$ cat src/rtl/tx_fifo_arb_pkg.sv
// Shared types and sizing helpers for the tx_fifo write-port arbiter.
package tx_fifo_arb_pkg;

  typedef enum logic [0:0] {
    IDLE = 1'b0,
    XFER = 1'b1
  } arb_state_t;

  localparam int DEF_NUM_REQ     = 4;
  localparam int DEF_DATA_WIDTH  = 8;
  localparam int DEF_MAX_PKT_LEN = 256;

  // Beat counter must be able to hold MAX_PKT_LEN itself
  function automatic int cnt_width(input int max_len);
    return $clog2(max_len + 1);
  endfunction

endpackage

$ cat src/rtl/tx_fifo_arb_if.sv
// Packet-source and tx_fifo write-side bundle; master drives the sources, slave is the arbiter.
interface tx_fifo_arb_if
  import tx_fifo_arb_pkg::*;
#(
  parameter int NUM_REQ    = DEF_NUM_REQ,
  parameter int DATA_WIDTH = DEF_DATA_WIDTH
);
  localparam int IDX_W = $clog2(NUM_REQ);

  logic [NUM_REQ-1:0]            i_req_valid;
  logic [NUM_REQ*DATA_WIDTH-1:0] i_req_data;
  logic [NUM_REQ-1:0]            i_req_last;
  logic [NUM_REQ-1:0]            o_req_ready;
  logic                          i_afull;
  logic                          o_push;
  logic [DATA_WIDTH-1:0]         o_wdata;
  logic [NUM_REQ-1:0]            o_grant;
  logic                          o_busy;
  logic                          o_err_len;
  logic [IDX_W-1:0]              o_err_src;

  modport master (
    output i_req_valid, i_req_data, i_req_last, i_afull,
    input  o_req_ready, o_push, o_wdata, o_grant, o_busy, o_err_len, o_err_src
  );

  modport slave (
    input  i_req_valid, i_req_data, i_req_last, i_afull,
    output o_req_ready, o_push, o_wdata, o_grant, o_busy, o_err_len, o_err_src
  );

endinterface

$ cat src/rtl/tx_fifo_arb_rr_pick.sv
// Combinational round-robin picker: first set request after ptr, wrapping, as one-hot plus index.
module rr_pick
  import tx_fifo_arb_pkg::*;
#(
  parameter  int NUM_REQ = DEF_NUM_REQ,
  localparam int IDX_W   = $clog2(NUM_REQ)
) (
  input  logic [NUM_REQ-1:0] req,
  input  logic [IDX_W-1:0]   ptr,
  output logic [NUM_REQ-1:0] pick,
  output logic [IDX_W-1:0]   pick_idx,
  output logic               found
);

  logic [IDX_W-1:0] cand_s;
  logic             hit_s;

  // Walk the rotated request vector starting just above ptr; first hit wins
  always_comb begin
    pick     = '0;
    pick_idx = '0;
    found    = 1'b0;
    cand_s   = '0;
    hit_s    = 1'b0;
    for (int i = 0; i < NUM_REQ; i++) begin
      cand_s       = IDX_W'((int'(ptr) + 1 + i) % NUM_REQ);
      hit_s        = req[cand_s] & ~found;
      pick[cand_s] = pick[cand_s] | hit_s;
      pick_idx     = hit_s ? cand_s : pick_idx;
      found        = found | req[cand_s];
    end
  end

endmodule

$ cat src/rtl/tx_fifo_arb.sv
// Round-robin packet arbiter sharing the tx_fifo write port; grant locks until last beat or MAX_PKT_LEN.
module tx_fifo_arb
  import tx_fifo_arb_pkg::*;
#(
  parameter  int NUM_REQ     = DEF_NUM_REQ,
  parameter  int DATA_WIDTH  = DEF_DATA_WIDTH,
  parameter  int MAX_PKT_LEN = DEF_MAX_PKT_LEN,
  localparam int IDX_W       = $clog2(NUM_REQ)
) (
  input  logic          i_clk,
  input  logic          i_rst,
  tx_fifo_arb_if.slave  bus
);

  localparam int                 CNT_W    = cnt_width(MAX_PKT_LEN);
  localparam logic [CNT_W-1:0]   LAST_CNT = CNT_W'(MAX_PKT_LEN - 1);
  localparam logic [IDX_W-1:0]   PTR_RST  = IDX_W'(NUM_REQ - 1);

  arb_state_t            state_r;
  logic [IDX_W-1:0]      ptr_r;
  logic [CNT_W-1:0]      cnt_r;
  logic [NUM_REQ-1:0]    grant_r;
  logic [IDX_W-1:0]      idx_r;
  logic                  push_r;
  logic [DATA_WIDTH-1:0] wdata_r;
  logic                  busy_r;
  logic                  err_len_r;
  logic [IDX_W-1:0]      err_src_r;

  logic [NUM_REQ-1:0]    ready_s;
  logic                  accept_s;
  logic [DATA_WIDTH-1:0] beat_data_s;
  logic                  beat_last_s;
  logic [NUM_REQ-1:0]    pick_s;
  logic [IDX_W-1:0]      pick_idx_s;
  logic                  pick_found_s;

  rr_pick #(.NUM_REQ(NUM_REQ)) u_pick (
    .req      (bus.i_req_valid),
    .ptr      (ptr_r),
    .pick     (pick_s),
    .pick_idx (pick_idx_s),
    .found    (pick_found_s)
  );

  // Owner's ready follows afull directly; beat data/last via AND-OR mux on the one-hot grant
  always_comb begin
    ready_s     = '0;
    beat_data_s = '0;
    if (state_r == XFER && !bus.i_afull) begin
      ready_s = grant_r;
    end else begin
      ready_s = '0;
    end
    for (int k = 0; k < NUM_REQ; k++) begin
      beat_data_s = beat_data_s |
                    ({DATA_WIDTH{grant_r[k]}} & bus.i_req_data[k*DATA_WIDTH +: DATA_WIDTH]);
    end
    accept_s    = |(ready_s & bus.i_req_valid);
    beat_last_s = |(grant_r & bus.i_req_last);
  end

  // Arbitration FSM; every write-side output is a register
  always_ff @(posedge i_clk) begin
    if (i_rst) begin
      state_r   <= IDLE;
      ptr_r     <= PTR_RST;
      cnt_r     <= '0;
      grant_r   <= '0;
      idx_r     <= '0;
      push_r    <= 1'b0;
      wdata_r   <= '0;
      busy_r    <= 1'b0;
      err_len_r <= 1'b0;
      err_src_r <= '0;
    end else begin
      push_r    <= 1'b0;
      err_len_r <= 1'b0;
      case (state_r)
        IDLE: begin
          cnt_r <= '0;
          if (pick_found_s) begin
            grant_r <= pick_s;
            idx_r   <= pick_idx_s;
            busy_r  <= 1'b1;
            state_r <= XFER;
          end else begin
            grant_r <= '0;
            busy_r  <= 1'b0;
          end
        end
        XFER: begin
          if (accept_s) begin
            push_r  <= 1'b1;
            wdata_r <= beat_data_s;
            // Oversize packets are cut here; the rest re-arbitrates as a fresh packet
            if (beat_last_s || cnt_r == LAST_CNT) begin
              if (!beat_last_s) begin
                err_len_r <= 1'b1;
                err_src_r <= idx_r;
              end else begin
                err_len_r <= 1'b0;
              end
              ptr_r   <= idx_r;
              cnt_r   <= '0;
              grant_r <= '0;
              busy_r  <= 1'b0;
              state_r <= IDLE;
            end else begin
              cnt_r <= cnt_r + CNT_W'(1);
            end
          end
        end
        default: begin
          state_r <= IDLE;
          grant_r <= '0;
          busy_r  <= 1'b0;
          cnt_r   <= '0;
        end
      endcase
    end
  end

  assign bus.o_req_ready = ready_s;
  assign bus.o_push      = push_r;
  assign bus.o_wdata     = wdata_r;
  assign bus.o_grant     = grant_r;
  assign bus.o_busy      = busy_r;
  assign bus.o_err_len   = err_len_r;
  assign bus.o_err_src   = err_src_r;

endmodule

$ cat src/flat_wrapper.sv
// flat-port wrapper written by rule: the top's interface ports become plain ports
module tx_fifo_arb_flat import tx_fifo_arb_pkg::*;
#(
  parameter  int NUM_REQ     = DEF_NUM_REQ,
  parameter  int DATA_WIDTH  = DEF_DATA_WIDTH,
  parameter  int MAX_PKT_LEN = DEF_MAX_PKT_LEN,
  localparam int IDX_W       = $clog2(NUM_REQ)
)
  (i_clk, i_rst, bus_i_req_valid, bus_i_req_data, bus_i_req_last, bus_i_afull, bus_o_req_ready, bus_o_push, bus_o_wdata, bus_o_grant, bus_o_busy, bus_o_err_len, bus_o_err_src);
  tx_fifo_arb_if #(.NUM_REQ(NUM_REQ), .DATA_WIDTH(DATA_WIDTH)) bus_i ();
  input  logic i_clk;
  input  logic i_rst;
  input wire logic [$bits(bus_i.i_req_valid)-1:0] bus_i_req_valid;
  input wire logic [$bits(bus_i.i_req_data)-1:0] bus_i_req_data;
  input wire logic [$bits(bus_i.i_req_last)-1:0] bus_i_req_last;
  input wire logic [$bits(bus_i.i_afull)-1:0] bus_i_afull;
  output wire logic [$bits(bus_i.o_req_ready)-1:0] bus_o_req_ready;
  output wire logic [$bits(bus_i.o_push)-1:0] bus_o_push;
  output wire logic [$bits(bus_i.o_wdata)-1:0] bus_o_wdata;
  output wire logic [$bits(bus_i.o_grant)-1:0] bus_o_grant;
  output wire logic [$bits(bus_i.o_busy)-1:0] bus_o_busy;
  output wire logic [$bits(bus_i.o_err_len)-1:0] bus_o_err_len;
  output wire logic [$bits(bus_i.o_err_src)-1:0] bus_o_err_src;
  assign bus_i.i_req_valid = bus_i_req_valid;
  assign bus_i.i_req_data = bus_i_req_data;
  assign bus_i.i_req_last = bus_i_req_last;
  assign bus_i.i_afull = bus_i_afull;
  assign bus_o_req_ready = bus_i.o_req_ready;
  assign bus_o_push = bus_i.o_push;
  assign bus_o_wdata = bus_i.o_wdata;
  assign bus_o_grant = bus_i.o_grant;
  assign bus_o_busy = bus_i.o_busy;
  assign bus_o_err_len = bus_i.o_err_len;
  assign bus_o_err_src = bus_i.o_err_src;
  tx_fifo_arb #(.NUM_REQ(NUM_REQ), .DATA_WIDTH(DATA_WIDTH), .MAX_PKT_LEN(MAX_PKT_LEN)) u_core (.i_clk(i_clk), .i_rst(i_rst), .bus(bus_i));
endmodule
$ cat config.mk
export PLATFORM = ihp-sg13g2
export DESIGN_NAME = tx_fifo_arb_flat
export DESIGN_NICKNAME = d
export VERILOG_FILES = /design/src/rtl/tx_fifo_arb_pkg.sv /design/src/rtl/tx_fifo_arb_if.sv /design/src/rtl/tx_fifo_arb_rr_pick.sv /design/src/rtl/tx_fifo_arb.sv /design/src/flat_wrapper.sv
export SDC_FILE = /design/constraint.sdc
export NUM_CORES = 1
export LEC_CHECK = 0
export BUFFER_PORTS_ARGS = -buffer_cell sg13g2_buf_2
export CAP_MARGIN = 30
export CORE_MARGIN = 24
export CORE_UTILIZATION = 50
export DETAILED_ROUTE_END_ITERATION = 8
export HOLD_SLACK_MARGIN = 0.03
export PLACE_DENSITY = 0.8
export SLEW_MARGIN = 10
export SYNTH_ARGS = -nofsm -noshare
export SYNTH_HDL_FRONTEND = slang
export SYNTH_SLANG_ARGS = --single-unit
$ cat constraint.sdc
create_clock -name i_clk -period 2.75 [get_ports i_clk]
set_clock_uncertainty 0.2 [all_clocks]
set_input_delay 0.1375 -clock i_clk [delete_from_list [all_inputs] [get_ports i_clk]]
set_output_delay 0.1375 -clock i_clk [all_outputs]
set_load 0.02 [all_outputs]
# Word-level counts from Yosys, hierarchy flattened
# Index checks and enable logic that the tools add are counted.
# totals
register_bits	31
wordCells	117
# op_classes
reduce_logical	16
n_lt_le_gt_ge	8
bitwise_logic	27
muxes	48
n_eq_ne	3
addsub	5
# ops
cell	count
8-bit AND	4
8-bit bitwise OR	3
1-bit two-way mux	19
9-bit two-way mux	2
9-bit one-hot mux with 2 select lines	1
1-bit binary-select mux with 2-bit select	8
4-bit two-way mux	4
4-bit AND	3
4-bit bitwise mux	3
2-bit by 3-bit < comparator with 1-bit output, second input constant	4
4-bit OR reduction	3
9-bit by 1-bit adder with 9-bit output, second input constant	1
9-bit by 8-bit equality test with 1-bit output, second input constant	1
1-bit demux with 2-bit select	4
2-bit by 1-bit greater-or-equal comparator with 1-bit output, second input constant	4
2-bit two-way mux	4
4-bit one-hot mux with 2 select lines	1
1-bit inverter	7
1-bit bitwise OR	7
2-bit adder, second input constant	3
2-bit AND reduction	3
1-bit logical AND	5
2-bit inequality test, second input constant	2
1-bit one-hot mux with 2 select lines	2
other kinds (7)	9

# Depth between registers and ports, before layout
# Gate-level depths: netlist of run 1.
# logic_depth
depth_word	20
ltp_mapped	7

# Modules after synthesis
# Synthesis of run 1 repeated with hierarchy kept, for this count alone.
# unflattened
hier_cells	221
area_unflattened_um2	3259.6
# modules_own_cells
mod	cells_each	instances	area_each_um2
tx_fifo_arb	183	1	2922.1
rr_pick	38	1	337.4

# Worst setup path before layout of run 1
# OpenSTA, ideal clock, no wires.
# synth_path
kind	register to register
startpoint	reg u_core.grant_r[3], in the netlist u_core.bus.o_grant[3]
endpoint	reg u_core.err_src_r[0], in the netlist u_core.bus.o_err_src[0]
setup_slack_ps	1455
arrival_ps	972
setup_ps	123
stages_incl_launch_ff	8
t_required_ps	2427
synth_period_minus_slack_ps	1295
cell_sequence	dfrbpq_1 buf_4 a22oi_1 a21o_1 buf_4 nor2_1 nand3_1 a21oi_1
# synth_between
elab_chain_cells	4
elab_cells_between_ends	8
classes_between	1 x mux; 3 x bitwise; 4 x reduce/logical
# synth_rtl
element	line	text
from (decl)	tx_fifo_arb.sv:22	logic [NUM_REQ-1:0] grant_r;
from (signal assigned)	tx_fifo_arb.sv:83	grant_r <= pick_s;
4-bit two-way mux or 4-bit AND (tied branches)	tx_fifo_arb.sv:50, tx_fifo_arb.sv:60	
4-bit AND or 4-bit OR reduction (tied branches)	tx_fifo_arb.sv:59, tx_fifo_arb.sv:60	
4-bit OR reduction (tied with other cells)	tx_fifo_arb.sv:59	accept_s = |(ready_s & bus.i_req_valid);
4-bit AND reduction (no source line) (*)	-	
to (signal assigned)	tx_fifo_arb.sv:100	err_src_r <= idx_r;
to (decl)	tx_fifo_arb.sv:28	logic [IDX_W-1:0] err_src_r;
# Mark *: on every way between the ends. The rest lies on a longest branch, timed or not.
# A chain may end at the register's enable or synchronous reset.

# Worst setup path after layout of run 1
# layout_path
startpoint	reg u_core.grant_r[1], in the netlist u_core.bus.o_grant[1]
endpoint	reg u_core.wdata_r[7], in the netlist u_core.bus.o_wdata[7]
# layout_between
elab_chain_cells	4
elab_cells_between_ends	8
classes_between	1 x mux; 5 x bitwise; 2 x reduce/logical
# layout_rtl
element	line	text
4-bit two-way mux or 8-bit AND (tied branches)	tx_fifo_arb.sv:50, tx_fifo_arb.sv:57	
4-bit AND or 8-bit bitwise OR (tied branches)	tx_fifo_arb.sv:59, tx_fifo_arb.sv:56	
4-bit OR reduction or 8-bit bitwise OR (tied branches)	tx_fifo_arb.sv:59, tx_fifo_arb.sv:56	
2-bit AND reduction (no source line) or 8-bit bitwise OR (tied branches)	-	
to (signal assigned)	tx_fifo_arb.sv:95	wdata_r <= beat_data_s;
to (decl)	tx_fifo_arb.sv:25	logic [DATA_WIDTH-1:0] wdata_r;
# Parallel ways exist; a longest one is shown, timed or not.

==> impl_metrics.env, run 1 <==
export IMPL_post_drt_via_cell_ratio=5.63
export IMPL_grt_pass1_vias=1893
export IMPL_wl_metal3_um=3560
export IMPL_tightest_slew_ns=0.295
export IMPL_wl_metal2_um=4110
export IMPL_status="complete, no violations"
export IMPL_antenna_found_initial=0
export IMPL_grt_max_degree=9
export IMPL_numCtsBuffers=9
export IMPL_start_util_pct=53.1
export IMPL_htreeDepth=3
export IMPL_hold_path_class="primary input to flop"
export IMPL_fp_dieW_um=128
export IMPL_p_leak_nw=136
export IMPL_synthesis_area_mm2=0.00322
export IMPL_clock_latency_ns=0.22
export IMPL_reg2reg_to="u_core.bus.o_wdata[7]$_SDFFE_PP0P_"
export IMPL_grt_usage_pct=6.85
export IMPL_wl_per_cell_um=23.9
export IMPL_drtIter0Drc=66
export IMPL_fillers=288
export IMPL_diodes=0
export IMPL_clk_pin_slew_ns=0.04
export IMPL_ys_top_cells_by_area="dfrbpq_1 (47%), a21oi_1 (9.3%), a22oi_1 (7.1%)"
export IMPL_ant_nets=0
export IMPL_drv_cap=0
export IMPL_syn2layout_area_growth_pct=34.8
export IMPL_sw_frac_of_total_pct=17.8
export IMPL_n_tap_cell=0
export IMPL_dr_wl_metal4_um=228
export IMPL_whs_ns=0.0381
export IMPL_path_max_fanout=8
export IMPL_nets=375
export IMPL_die_h_um=128
export IMPL_period_needed_ns=1.86
export IMPL_placement_rows=20
export IMPL_cp_start_kind="flop"
export IMPL_fanout_violations=0
export IMPL_synth_most_common_cell="a21oi_1"
export IMPL_ys_warn_count=1
export IMPL_dieArea_mm2=0.0164
export IMPL_endpoint="u_core.bus.o_wdata[7]$_SDFFE_PP0P_"
export IMPL_drive_gt1_share_pct=22.7
export IMPL_timing_critical_path_required_ns=2.64
export IMPL_overflow=0
export IMPL_cts_tree="done"
export IMPL_routed_wl_um=7900
export IMPL_rsz0062_at_grt="no"
export IMPL_period_share_pct=67.5
export IMPL_ys_seq_area_share_pct=47.2
export IMPL_synth_seq_cells=31
export IMPL_synth_cells=211
export IMPL_io_pins=64
export IMPL_regArea_mm2=0.00152
export IMPL_cp_startpoint="u_core.bus.o_grant[1]$_SDFFE_PP0P_"
export IMPL_dr_pass1_iters=4
export IMPL_critPathArrivalTime_ns=1.75
export IMPL_via_count=1865
export IMPL_synth_area_per_cell_um2=15.3
export IMPL_place_congestion=0.592
export IMPL_synth_common_cells="a21oi_1 (33), dfrbpq_1 (31), nor2_1 (28)"
export IMPL_p_clk_share_pct=23.2
export IMPL_slew_violations=0
export IMPL_setup_viol_count_final=0
export IMPL_critical_path_class="flop to flop"
export IMPL_p_int_uw=790
export IMPL_cp_end_kind="flop"
export IMPL_drc=0
export IMPL_portBuffers=63
export IMPL_clk_path_buf_depth=2
export IMPL_reg2reg_depth=7
export IMPL_core_area_mm2=0.00606
export IMPL_root_buffer="buf_4"
export IMPL_post_cts_resized=0
export IMPL_combPwrFrac_pct=11.3
export IMPL_clock_sinks=31
export IMPL_hold_viol=0
export IMPL_synth_top_cell_area_share_pct=47.2
export IMPL_timing_rr_start="u_core.bus.o_grant[1]$_SDFFE_PP0P_"
export IMPL_multi_input_area_mm2=0.00148
export IMPL_dp_hpwl_um=6230
export IMPL_grt_pass1_wl_um=12200
export IMPL_tns_ns=0
export IMPL_fmax_mhz=538
export IMPL_synth_largest_area_cell="dfrbpq_1"
export IMPL_synth_ff_type="dfrbpq_1"
export IMPL_seq_power_share_pct=65.5
export IMPL_p_per_area_mw_per_mm2=222
export IMPL_r2r_setup_slack_ns=0.89
export IMPL_ir_drop_v=0.00316
export IMPL_power_net_switching_uw=172
export IMPL_synthDistinctLibCells=29
export IMPL_slew_headroom_pct=88.2
## cell type report
class	instances	area share, %
Timing Repair Buffer	93	21.5
Tie cell	31	5.19
Clock buffer	9	3.01
Sequential cell	31	35.0
Multi-Input combinational cell	157	34.0
Clock inverter	1	0.125
Inverter	9	1.13
## critical path, cell delays in order, from the launching register on
cell and delay, ns:
dfrbpq_1 0.25, buf_1 0.22, a22oi_1 0.12, dlygate4sd3_1 0.41, a21oi_1 0.07, dlygate4sd3_1 0.39, a21oi_1 0.04, nor2_1 0.05
## state kept, by name, summed over array words and instances, names as in the netlist, 2 cells and up
signal                count
u_core.cnt_r              9
u_core.bus.o_wdata        8
u_core.bus.o_err_src      2
u_core.ptr_r              2
u_core.idx_r              2
u_core.bus.o_grant        4
## worst min path at each step
stage / from / end / slack (ns) / cells past startpoint
3_3_place_gp: u_core.bus.o_err_src[1]$_SDFFE_PP0P_ / u_core.bus.o_err_src[1]$_SDFFE_PP0P_ / 0.08 / 2
6_report: bus_i_req_data[26] / u_core.bus.o_wdata[2]$_SDFFE_PP0P_ / 0.04 / 5
2_1_floorplan: i_rst / u_core.bus.o_err_src[0]$_SDFFE_PP0P_ / -0.01 / 1
4_1_cts: bus_i_req_data[1] / u_core.bus.o_wdata[1]$_SDFFE_PP0P_ / 0.03 / 5
3_5_place_dp: u_core.bus.o_err_src[0]$_SDFFE_PP0P_ / u_core.bus.o_err_src[0]$_SDFFE_PP0P_ / 0.09 / 2
5_1_grt: bus_i_req_data[26] / u_core.bus.o_wdata[2]$_SDFFE_PP0P_ / 0.04 / 5
## power groups by stage
stage                     Combinational [mW]  Sequential [mW]  Clock, mW
after floorplan                       0.0574            0.636          0
after global placement                0.0937            0.636          0
after detailed placement              0.0954            0.636          0
after CTS                              0.106            0.630      0.229
after global routing                   0.119            0.630      0.251
final                                  0.108            0.630      0.223
## what timing repair did
item                                    4_1_cts  5_1_grt
endpoints found under the setup margin        0        0
hold buffers                                 16        0
endpoints found under the hold margin        19        0
setup buffers                                 0        0
## stage by stage
stage / area (um^2) / util [%] / std cells / power (mW) / setup WS, ns
detailed placement: 3940 / 65.0 / 305 / 0.732 / 1.30
global placement: 3940 / 65.0 / 305 / 0.730 / 1.35
global route: 4340 / 71.6 / 331 / 1.00 / 0.795
CTS: 4340 / 71.6 / 331 / 0.965 / 0.934
floorplan: 3440 / - / 241 / 0.693 / 1.46
finish: 4340 / 71.6 / 331 / 0.961 / 0.893
## layout by cell type (no fill, tap or decap), drive strengths merged
cell / count
nor3: 6
nand4: 5
nor2b: 3
dfrbpq: 31
nand3b: 1
or2: 5
buf: 86
dlygate4sd3: 16
a21o: 3
o21ai: 15
xnor2: 4
a21oi: 33
inv: 10
and2: 2
nor4: 2
nand3: 8
and4: 1
or4: 1
or3: 1
nand2: 11
a22oi: 21
tiehi: 31
nor2: 28
nand2b: 7
## cells by family (layout without fill, tap and decap cells)
family | after synthesis | count (layout) | synth area share (%)
AOI/OAI and AO/OA | 72 | 72 | 21.8
xor gates and xnor gates | 4 | 4 | 1.80
buffers and inverters | 22 | 112 | 6.77
DFF | 31 | 31 | 47.2
other | 1 | 31 | 0.226
and+or+nand+nor | 81 | 81 | 22.2
## metal layers
layer   global-route usage (%)  vias up  part of all wire [%]
Metal4                       0        2                   2.9
Metal3                    10.8       55                    45
Metal5                       0        -                 0.038
Metal1                       -      978                     -
Metal2                    17.4      830                    52
No activity file was read; power rests on OpenSTA's default activity.
==> run 2: changes to the inputs <==
==> constraint.sdc (replaced) <==
create_clock -name i_clk -period 1.9 [get_ports i_clk]
set_clock_uncertainty 0.2 [all_clocks]
set_input_delay 0.095 -clock i_clk [delete_from_list [all_inputs] [get_ports i_clk]]
set_output_delay 0.095 -clock i_clk [all_outputs]
set_load 0.02 [all_outputs]
==> run 2 against run 1 <==
Net effect: fmax is 1.6% higher; hold slack better by 0.051 ns; cell count is 4.5% higher; combinational power is 64% higher; total power is 46% higher; count of clock-buffer cells in the layout stayed put; flip-flop and latch count stayed put; sequential power is 45% higher; register-to-register slack worse by 0.82 ns; critical path depth stayed put; global-route usage is 0.68 points higher.
==> impl_metrics.env, run 2 (same netlist as run 1, synthesis figures left out) <==
export IMPL_finalCoreUtilization_pct=75.9
export IMPL_place_congestion=0.588
export IMPL_period_share_pct=96.2
export IMPL_wl_metal3_um=3710
export IMPL_fanout_violations=0
export IMPL_dieArea_mm2=0.0164
export IMPL_post_drt_via_cell_ratio=5.66
export IMPL_n_tap_cell=0
export IMPL_dp_hpwl_um=6380
export IMPL_clk_pin_slew_ns=0.04
export IMPL_top_register="u_core.cnt_r"
export IMPL_diodes=0
export IMPL_cpPeakStageDelay_ns=0.42
export IMPL_start_util_pct=53.1
export IMPL_p_clk_share_pct=22.6
export IMPL_core_area_mm2=0.00606
export IMPL_period_needed_ns=1.83
export IMPL_p_per_area_mw_per_mm2=305
export IMPL_drive_gt1_share_pct=23.1
export IMPL_io_pins=64
export IMPL_htreeDepth=3
export IMPL_clock_latency_ns=0.22
export IMPL_sw_frac_of_total_pct=17.6
export IMPL_drtIter0Drc=156
export IMPL_wl_per_cell_um=24.9
export IMPL_cp_end_kind="flop"
export IMPL_clock_sinks=31
export IMPL_ant_nets=0
export IMPL_timing_critical_path_required_ns=1.79
export IMPL_nets=390
export IMPL_p_int_mw=1.16
export IMPL_p_total_mw=1.41
export IMPL_power_net_switching_uw=247
export IMPL_overflow=0
export IMPL_largest_reg_flops=9
export IMPL_critPathArrivalTime_ns=1.72
export IMPL_stdcell_area_mm2=0.00460
export IMPL_grt_pass1_wl_um=13200
export IMPL_dpl_cell_area_mm2=0.00394
export IMPL_fillers=267
export IMPL_rsz0062_at_grt="no"
export IMPL_critPathBufInv=3
export IMPL_hold_path_class="primary input to flop"
export IMPL_tightest_slew_ns=0.292
export IMPL_final_common_cell="buf_2"
export IMPL_antenna_found_initial=0
export IMPL_placement_rows=20
export IMPL_grt_usage_pct=7.53
export IMPL_cts_tree="done"
export IMPL_portBuffers=63
export IMPL_dr_pass1_iters=4
export IMPL_clk_path_buf_depth=2
export IMPL_path_max_fanout=8
export IMPL_root_buffer="buf_4"
export IMPL_routed_wl_um=8610
export IMPL_final_cell_mix="buf_2 (65), a21oi_1 (33), dlygate4sd3_1 (31), dfrbpq_1 (31), tiehi (31)"
export IMPL_syn2layout_area_growth_pct=43.0
export IMPL_grt_pass1_vias=2014
export IMPL_drc=0
export IMPL_fp_dieW_um=128
export IMPL_hold_viol=0
export IMPL_cp_top_family="buffers and inverters"
export IMPL_wl_metal2_um=4400
export IMPL_via_count=1960
export IMPL_combPwrFrac_pct=12.6
export IMPL_cts_setup_buffers=0
export IMPL_critical_path_class="flop to flop"
export IMPL_cp_start_kind="flop"
export IMPL_status="complete, no violations"
export IMPL_slew_violations=0
export IMPL_crit_chain="buf_2 > a22oi_1 > dlygate4sd3_1 > a21oi_1 > dlygate4sd3_1 > a21oi_1 > nor2_1"
export IMPL_seq_power_share_pct=64.9
export IMPL_slew_headroom_pct=88.4
export IMPL_slowest_stage="dlygate4sd3_1"
export IMPL_die_h_um=128
export IMPL_dr_wl_metal4_um=501
export IMPL_p_leak_nw=126
export IMPL_setup_viol_count_final=0
export IMPL_tns_ns=0
export IMPL_fmax_mhz=547
export IMPL_numCtsBuffers=9
export IMPL_drv_cap=0
export IMPL_ir_drop_v=0.00544
export IMPL_grt_max_degree=9
[run 2: final timing paths]
kind,slack [ns],depth (start not counted),startpoint,endpoint
setup / recovery,0.07,7,u_core.bus.o_grant[2]$_SDFFE_PP0P_,u_core.bus.o_wdata[7]$_SDFFE_PP0P_
hold / removal,0.09,5,bus_i_req_last[3],u_core.cnt_r[7]$_SDFFE_PP0P_
setup reg to reg,0.07,7,u_core.bus.o_grant[2]$_SDFFE_PP0P_,u_core.bus.o_wdata[7]$_SDFFE_PP0P_
hold reg to reg,0.10,2,u_core.bus.o_err_src[0]$_SDFFE_PP0P_,u_core.bus.o_err_src[0]$_SDFFE_PP0P_
[run 2: what timing repair did]
item                                   CTS  global route
hold buffers                            31             0
setup endpoints to repair                0             7
endpoints found under the hold margin   27             0
resized for setup                        0             6
[run 2: tightest hold or removal path, stage by stage]
cell	delay, ns
buf_2	0.06
a22oi_1	0.08
and2_1	0.12
a21oi_1	0.07
nor3_1	0.05
[run 2: metal layers]
metal,vias up,part of all wire [%],global-route usage (%)
Metal4,0,5.8,0.345
Metal5,-,0,0
Metal3,79,43,11.3
Metal1,1012,-,-
Metal2,869,51,19.5
[run 2: per-stage QoR]
stage                     setup WS (ns)  instances  hold slack [ns]
after floorplan                   0.605        241          -0.0523
after global placement            0.525        305           0.0826
after detailed placement          0.429        305           0.0883
after CTS                        0.0983        346           0.0796
after global routing            0.00273        346           0.0948
final                            0.0723        346           0.0893
[run 2: final cells by class]
type                    instances  area (um^2)  area share (%)
clock buffers                   9          131            2.84
clock inverters                 1         5.44           0.118
multi-input cells             157         1480            32.2
flip-flops and latches         31         1520            33.0
inverters                       9         49.0            1.06
repair buffers                108         1190            25.9
tie cells                      31          225            4.89
[run 2: power by group through the flow]
stage                     combinational (mW)  clock (mW)  sequential (mW)
final                                  0.177       0.317            0.911
after CTS                              0.170       0.323            0.911
after global placement                 0.138           0            0.919
after floorplan                       0.0831           0            0.921
after global routing                   0.193       0.349            0.913
after detailed placement               0.139           0            0.920
==> run 3: changes to the inputs <==
--- a/config.mk
+++ b/config.mk
@@ -8,10 +8,10 @@
 export BUFFER_PORTS_ARGS = -buffer_cell sg13g2_buf_2
 export CAP_MARGIN = 30
 export CORE_MARGIN = 24
-export CORE_UTILIZATION = 50
+export CORE_UTILIZATION = 35
 export DETAILED_ROUTE_END_ITERATION = 8
 export HOLD_SLACK_MARGIN = 0.03
-export PLACE_DENSITY = 0.8
+export PLACE_DENSITY = 0.59
 export SLEW_MARGIN = 10
 export SYNTH_ARGS = -nofsm -noshare
 export SYNTH_HDL_FRONTEND = slang
==> run 3 against run 2 <==
Net effect: count of clock-buffer cells in the layout stayed put; hold slack worse by 0.038 ns; non-clock buffer count is the same; combinational power down 3%; die area up 26%; total power is 0.44% higher; fmax up 2.1%; critical path type unchanged; flip-flop and latch count unchanged; cell count unchanged; via count decreased by 4.6%; critical path depth stayed put; setup slack improved by 0.038 ns.
==> impl_metrics.env, run 3 (same netlist as run 1, synthesis figures left out) <==
export IMPL_tightest_slew_ns=0.266
export IMPL_post_drt_via_cell_ratio=5.40
export IMPL_dp_hpwl_um=6360
export IMPL_dieArea_mm2=0.0207
export IMPL_grt_max_degree=9
export IMPL_status="complete, no violations"
export IMPL_wl_metal3_um=3920
export IMPL_clk_pin_slew_ns=0.04
export IMPL_grt_usage_pct=5.81
export IMPL_period_needed_ns=1.79
export IMPL_core_area_mm2=0.00867
export IMPL_start_util_pct=37.1
export IMPL_portBuffers=63
export IMPL_path_max_fanout=8
export IMPL_syn2layout_area_growth_pct=42.6
export IMPL_numCtsBuffers=9
export IMPL_whs_ns=0.0512
export IMPL_timing_critical_path_required_ns=1.80
export IMPL_p_per_area_mw_per_mm2=307
export IMPL_nets=390
export IMPL_root_buffer="buf_4"
export IMPL_drv_cap=0
export IMPL_cts_tree="done"
export IMPL_via_count=1870
export IMPL_wl_metal2_um=4200
export IMPL_ir_drop_v=0.00309
export IMPL_routed_wl_um=8320
export IMPL_hold_path_class="primary input to flop"
export IMPL_final_common_cell="buf_2"
export IMPL_critPathArrivalTime_ns=1.69
export IMPL_fmax_mhz=559
export IMPL_largest_reg_flops=9
export IMPL_n_tap_cell=0
export IMPL_cp_end_kind="flop"
export IMPL_dr_wl_metal4_um=202
export IMPL_drtIter0Drc=75
export IMPL_clk_path_buf_depth=2
export IMPL_rsz0062_at_grt="no"
export IMPL_tns_ns=0
export IMPL_setup_viol_count_final=0
export IMPL_clock_sinks=31
export IMPL_slew_violations=0
export IMPL_grt_pass1_vias=1939
export IMPL_p_leak_nw=279
export IMPL_slew_headroom_pct=89.4
export IMPL_fp_dieW_um=144
export IMPL_dr_pass1_iters=4
export IMPL_critical_path_class="flop to flop"
export IMPL_drive_gt1_share_pct=22.8
export IMPL_top_register="u_core.cnt_r"
export IMPL_drc=0
export IMPL_place_congestion=0.599
export IMPL_diodes=0
export IMPL_overflow=0
export IMPL_clock_latency_ns=0.22
export IMPL_antenna_found_initial=0
export IMPL_ant_nets=0
export IMPL_io_pins=64
export IMPL_htreeDepth=3
export IMPL_wl_per_cell_um=24.1
export IMPL_placement_rows=24
export IMPL_die_h_um=144
export IMPL_fanout_violations=0
export IMPL_period_share_pct=94.2
export IMPL_cp_start_kind="flop"
export IMPL_hold_viol=0
export IMPL_grt_pass1_wl_um=12800
export IMPL_final_cell_mix="buf_2 (66), a21oi_1 (33), dlygate4sd3_1 (31), dfrbpq_1 (31), tiehi (31)"
[run 3: cell types whose count changed in the layout (fill, tap and decap cells not counted)]
| cell | before | now |
|---|---|---|
| buf_2 | 65 | 66 |
| buf_4 | 10 | 9 |
| nand2b_1 | 5 | 6 |
| nand2b_2 | 2 | 1 |
[run 3: report_power, final]
part	internal [mW]	switching, mW
combinational	0.0837	0.0869
sequential	0.899	0.0120
clock	0.174	0.155
[run 3: per-stage QoR]
step / total power, mW / setup slack, ns / utilization [%] / area, um^2 / instances
3_3_place_gp: 1.06 / 0.497 / 45.5 / 3940 / 305
3_5_place_dp: 1.06 / 0.465 / 45.5 / 3940 / 305
4_1_cts: 1.42 / 0.0868 / 52.9 / 4580 / 346
5_1_grt: 1.47 / 0.0100 / 53.0 / 4590 / 346
2_1_floorplan: 1.00 / 0.605 / - / 3440 / 241
6_report: 1.41 / 0.110 / 53.0 / 4590 / 346
[run 3: worst max-delay path: stages, from the launching register on]
cell,delay [ns]
dfrbpq_1,0.23
buf_1,0.21
a22oi_1,0.09
dlygate4sd3_1,0.40
a21oi_1,0.06
dlygate4sd3_1,0.38
a21oi_1,0.04
nor2_1,0.07
[run 3: worst paths after layout]
| check | from | endpoint | slack (ns) | depth (start not counted) |
|---|---|---|---|---|
| min | bus_i_req_last[1] | u_core.cnt_r[1]$_SDFFE_PP0P_ | 0.05 | 5 |
| min reg2reg | u_core.bus.o_err_src[1]$_SDFFE_PP0P_ | u_core.bus.o_err_src[1]$_SDFFE_PP0P_ | 0.10 | 2 |
| max | u_core.bus.o_grant[0]$_SDFFE_PP0P_ | u_core.bus.o_wdata[0]$_SDFFE_PP0P_ | 0.11 | 7 |
| max reg2reg | u_core.bus.o_grant[0]$_SDFFE_PP0P_ | u_core.bus.o_wdata[0]$_SDFFE_PP0P_ | 0.11 | 7 |
[run 3: cell type report]
type	instances	area, um^2
Clock buffer	9	131
Clock inverter	1	5.44
Fill cell	508	4080
Inverter	9	49.0
Multi-Input combinational cell	157	1480
Sequential cell	31	1520
Tie cell	31	225
Timing Repair Buffer	108	1180
[run 3: layer usage]
metal | up-vias | part of all wire [%] | GRT usage (%)
Metal1 | 1014 | - | -
Metal2 | 818 | 50 | 13.9
Metal3 | 38 | 47 | 9.79
Metal4 | 0 | 2.4 | 0
Metal5 | - | 0 | 0
[run 3: what timing repair did]
item / CTS / global route
setup endpoints to repair: 0 / 6
setup buffers: 0 / 0
endpoints found under the hold margin: 26 / 0
hold buffers: 31 / 0
resized for setup: 0 / 4
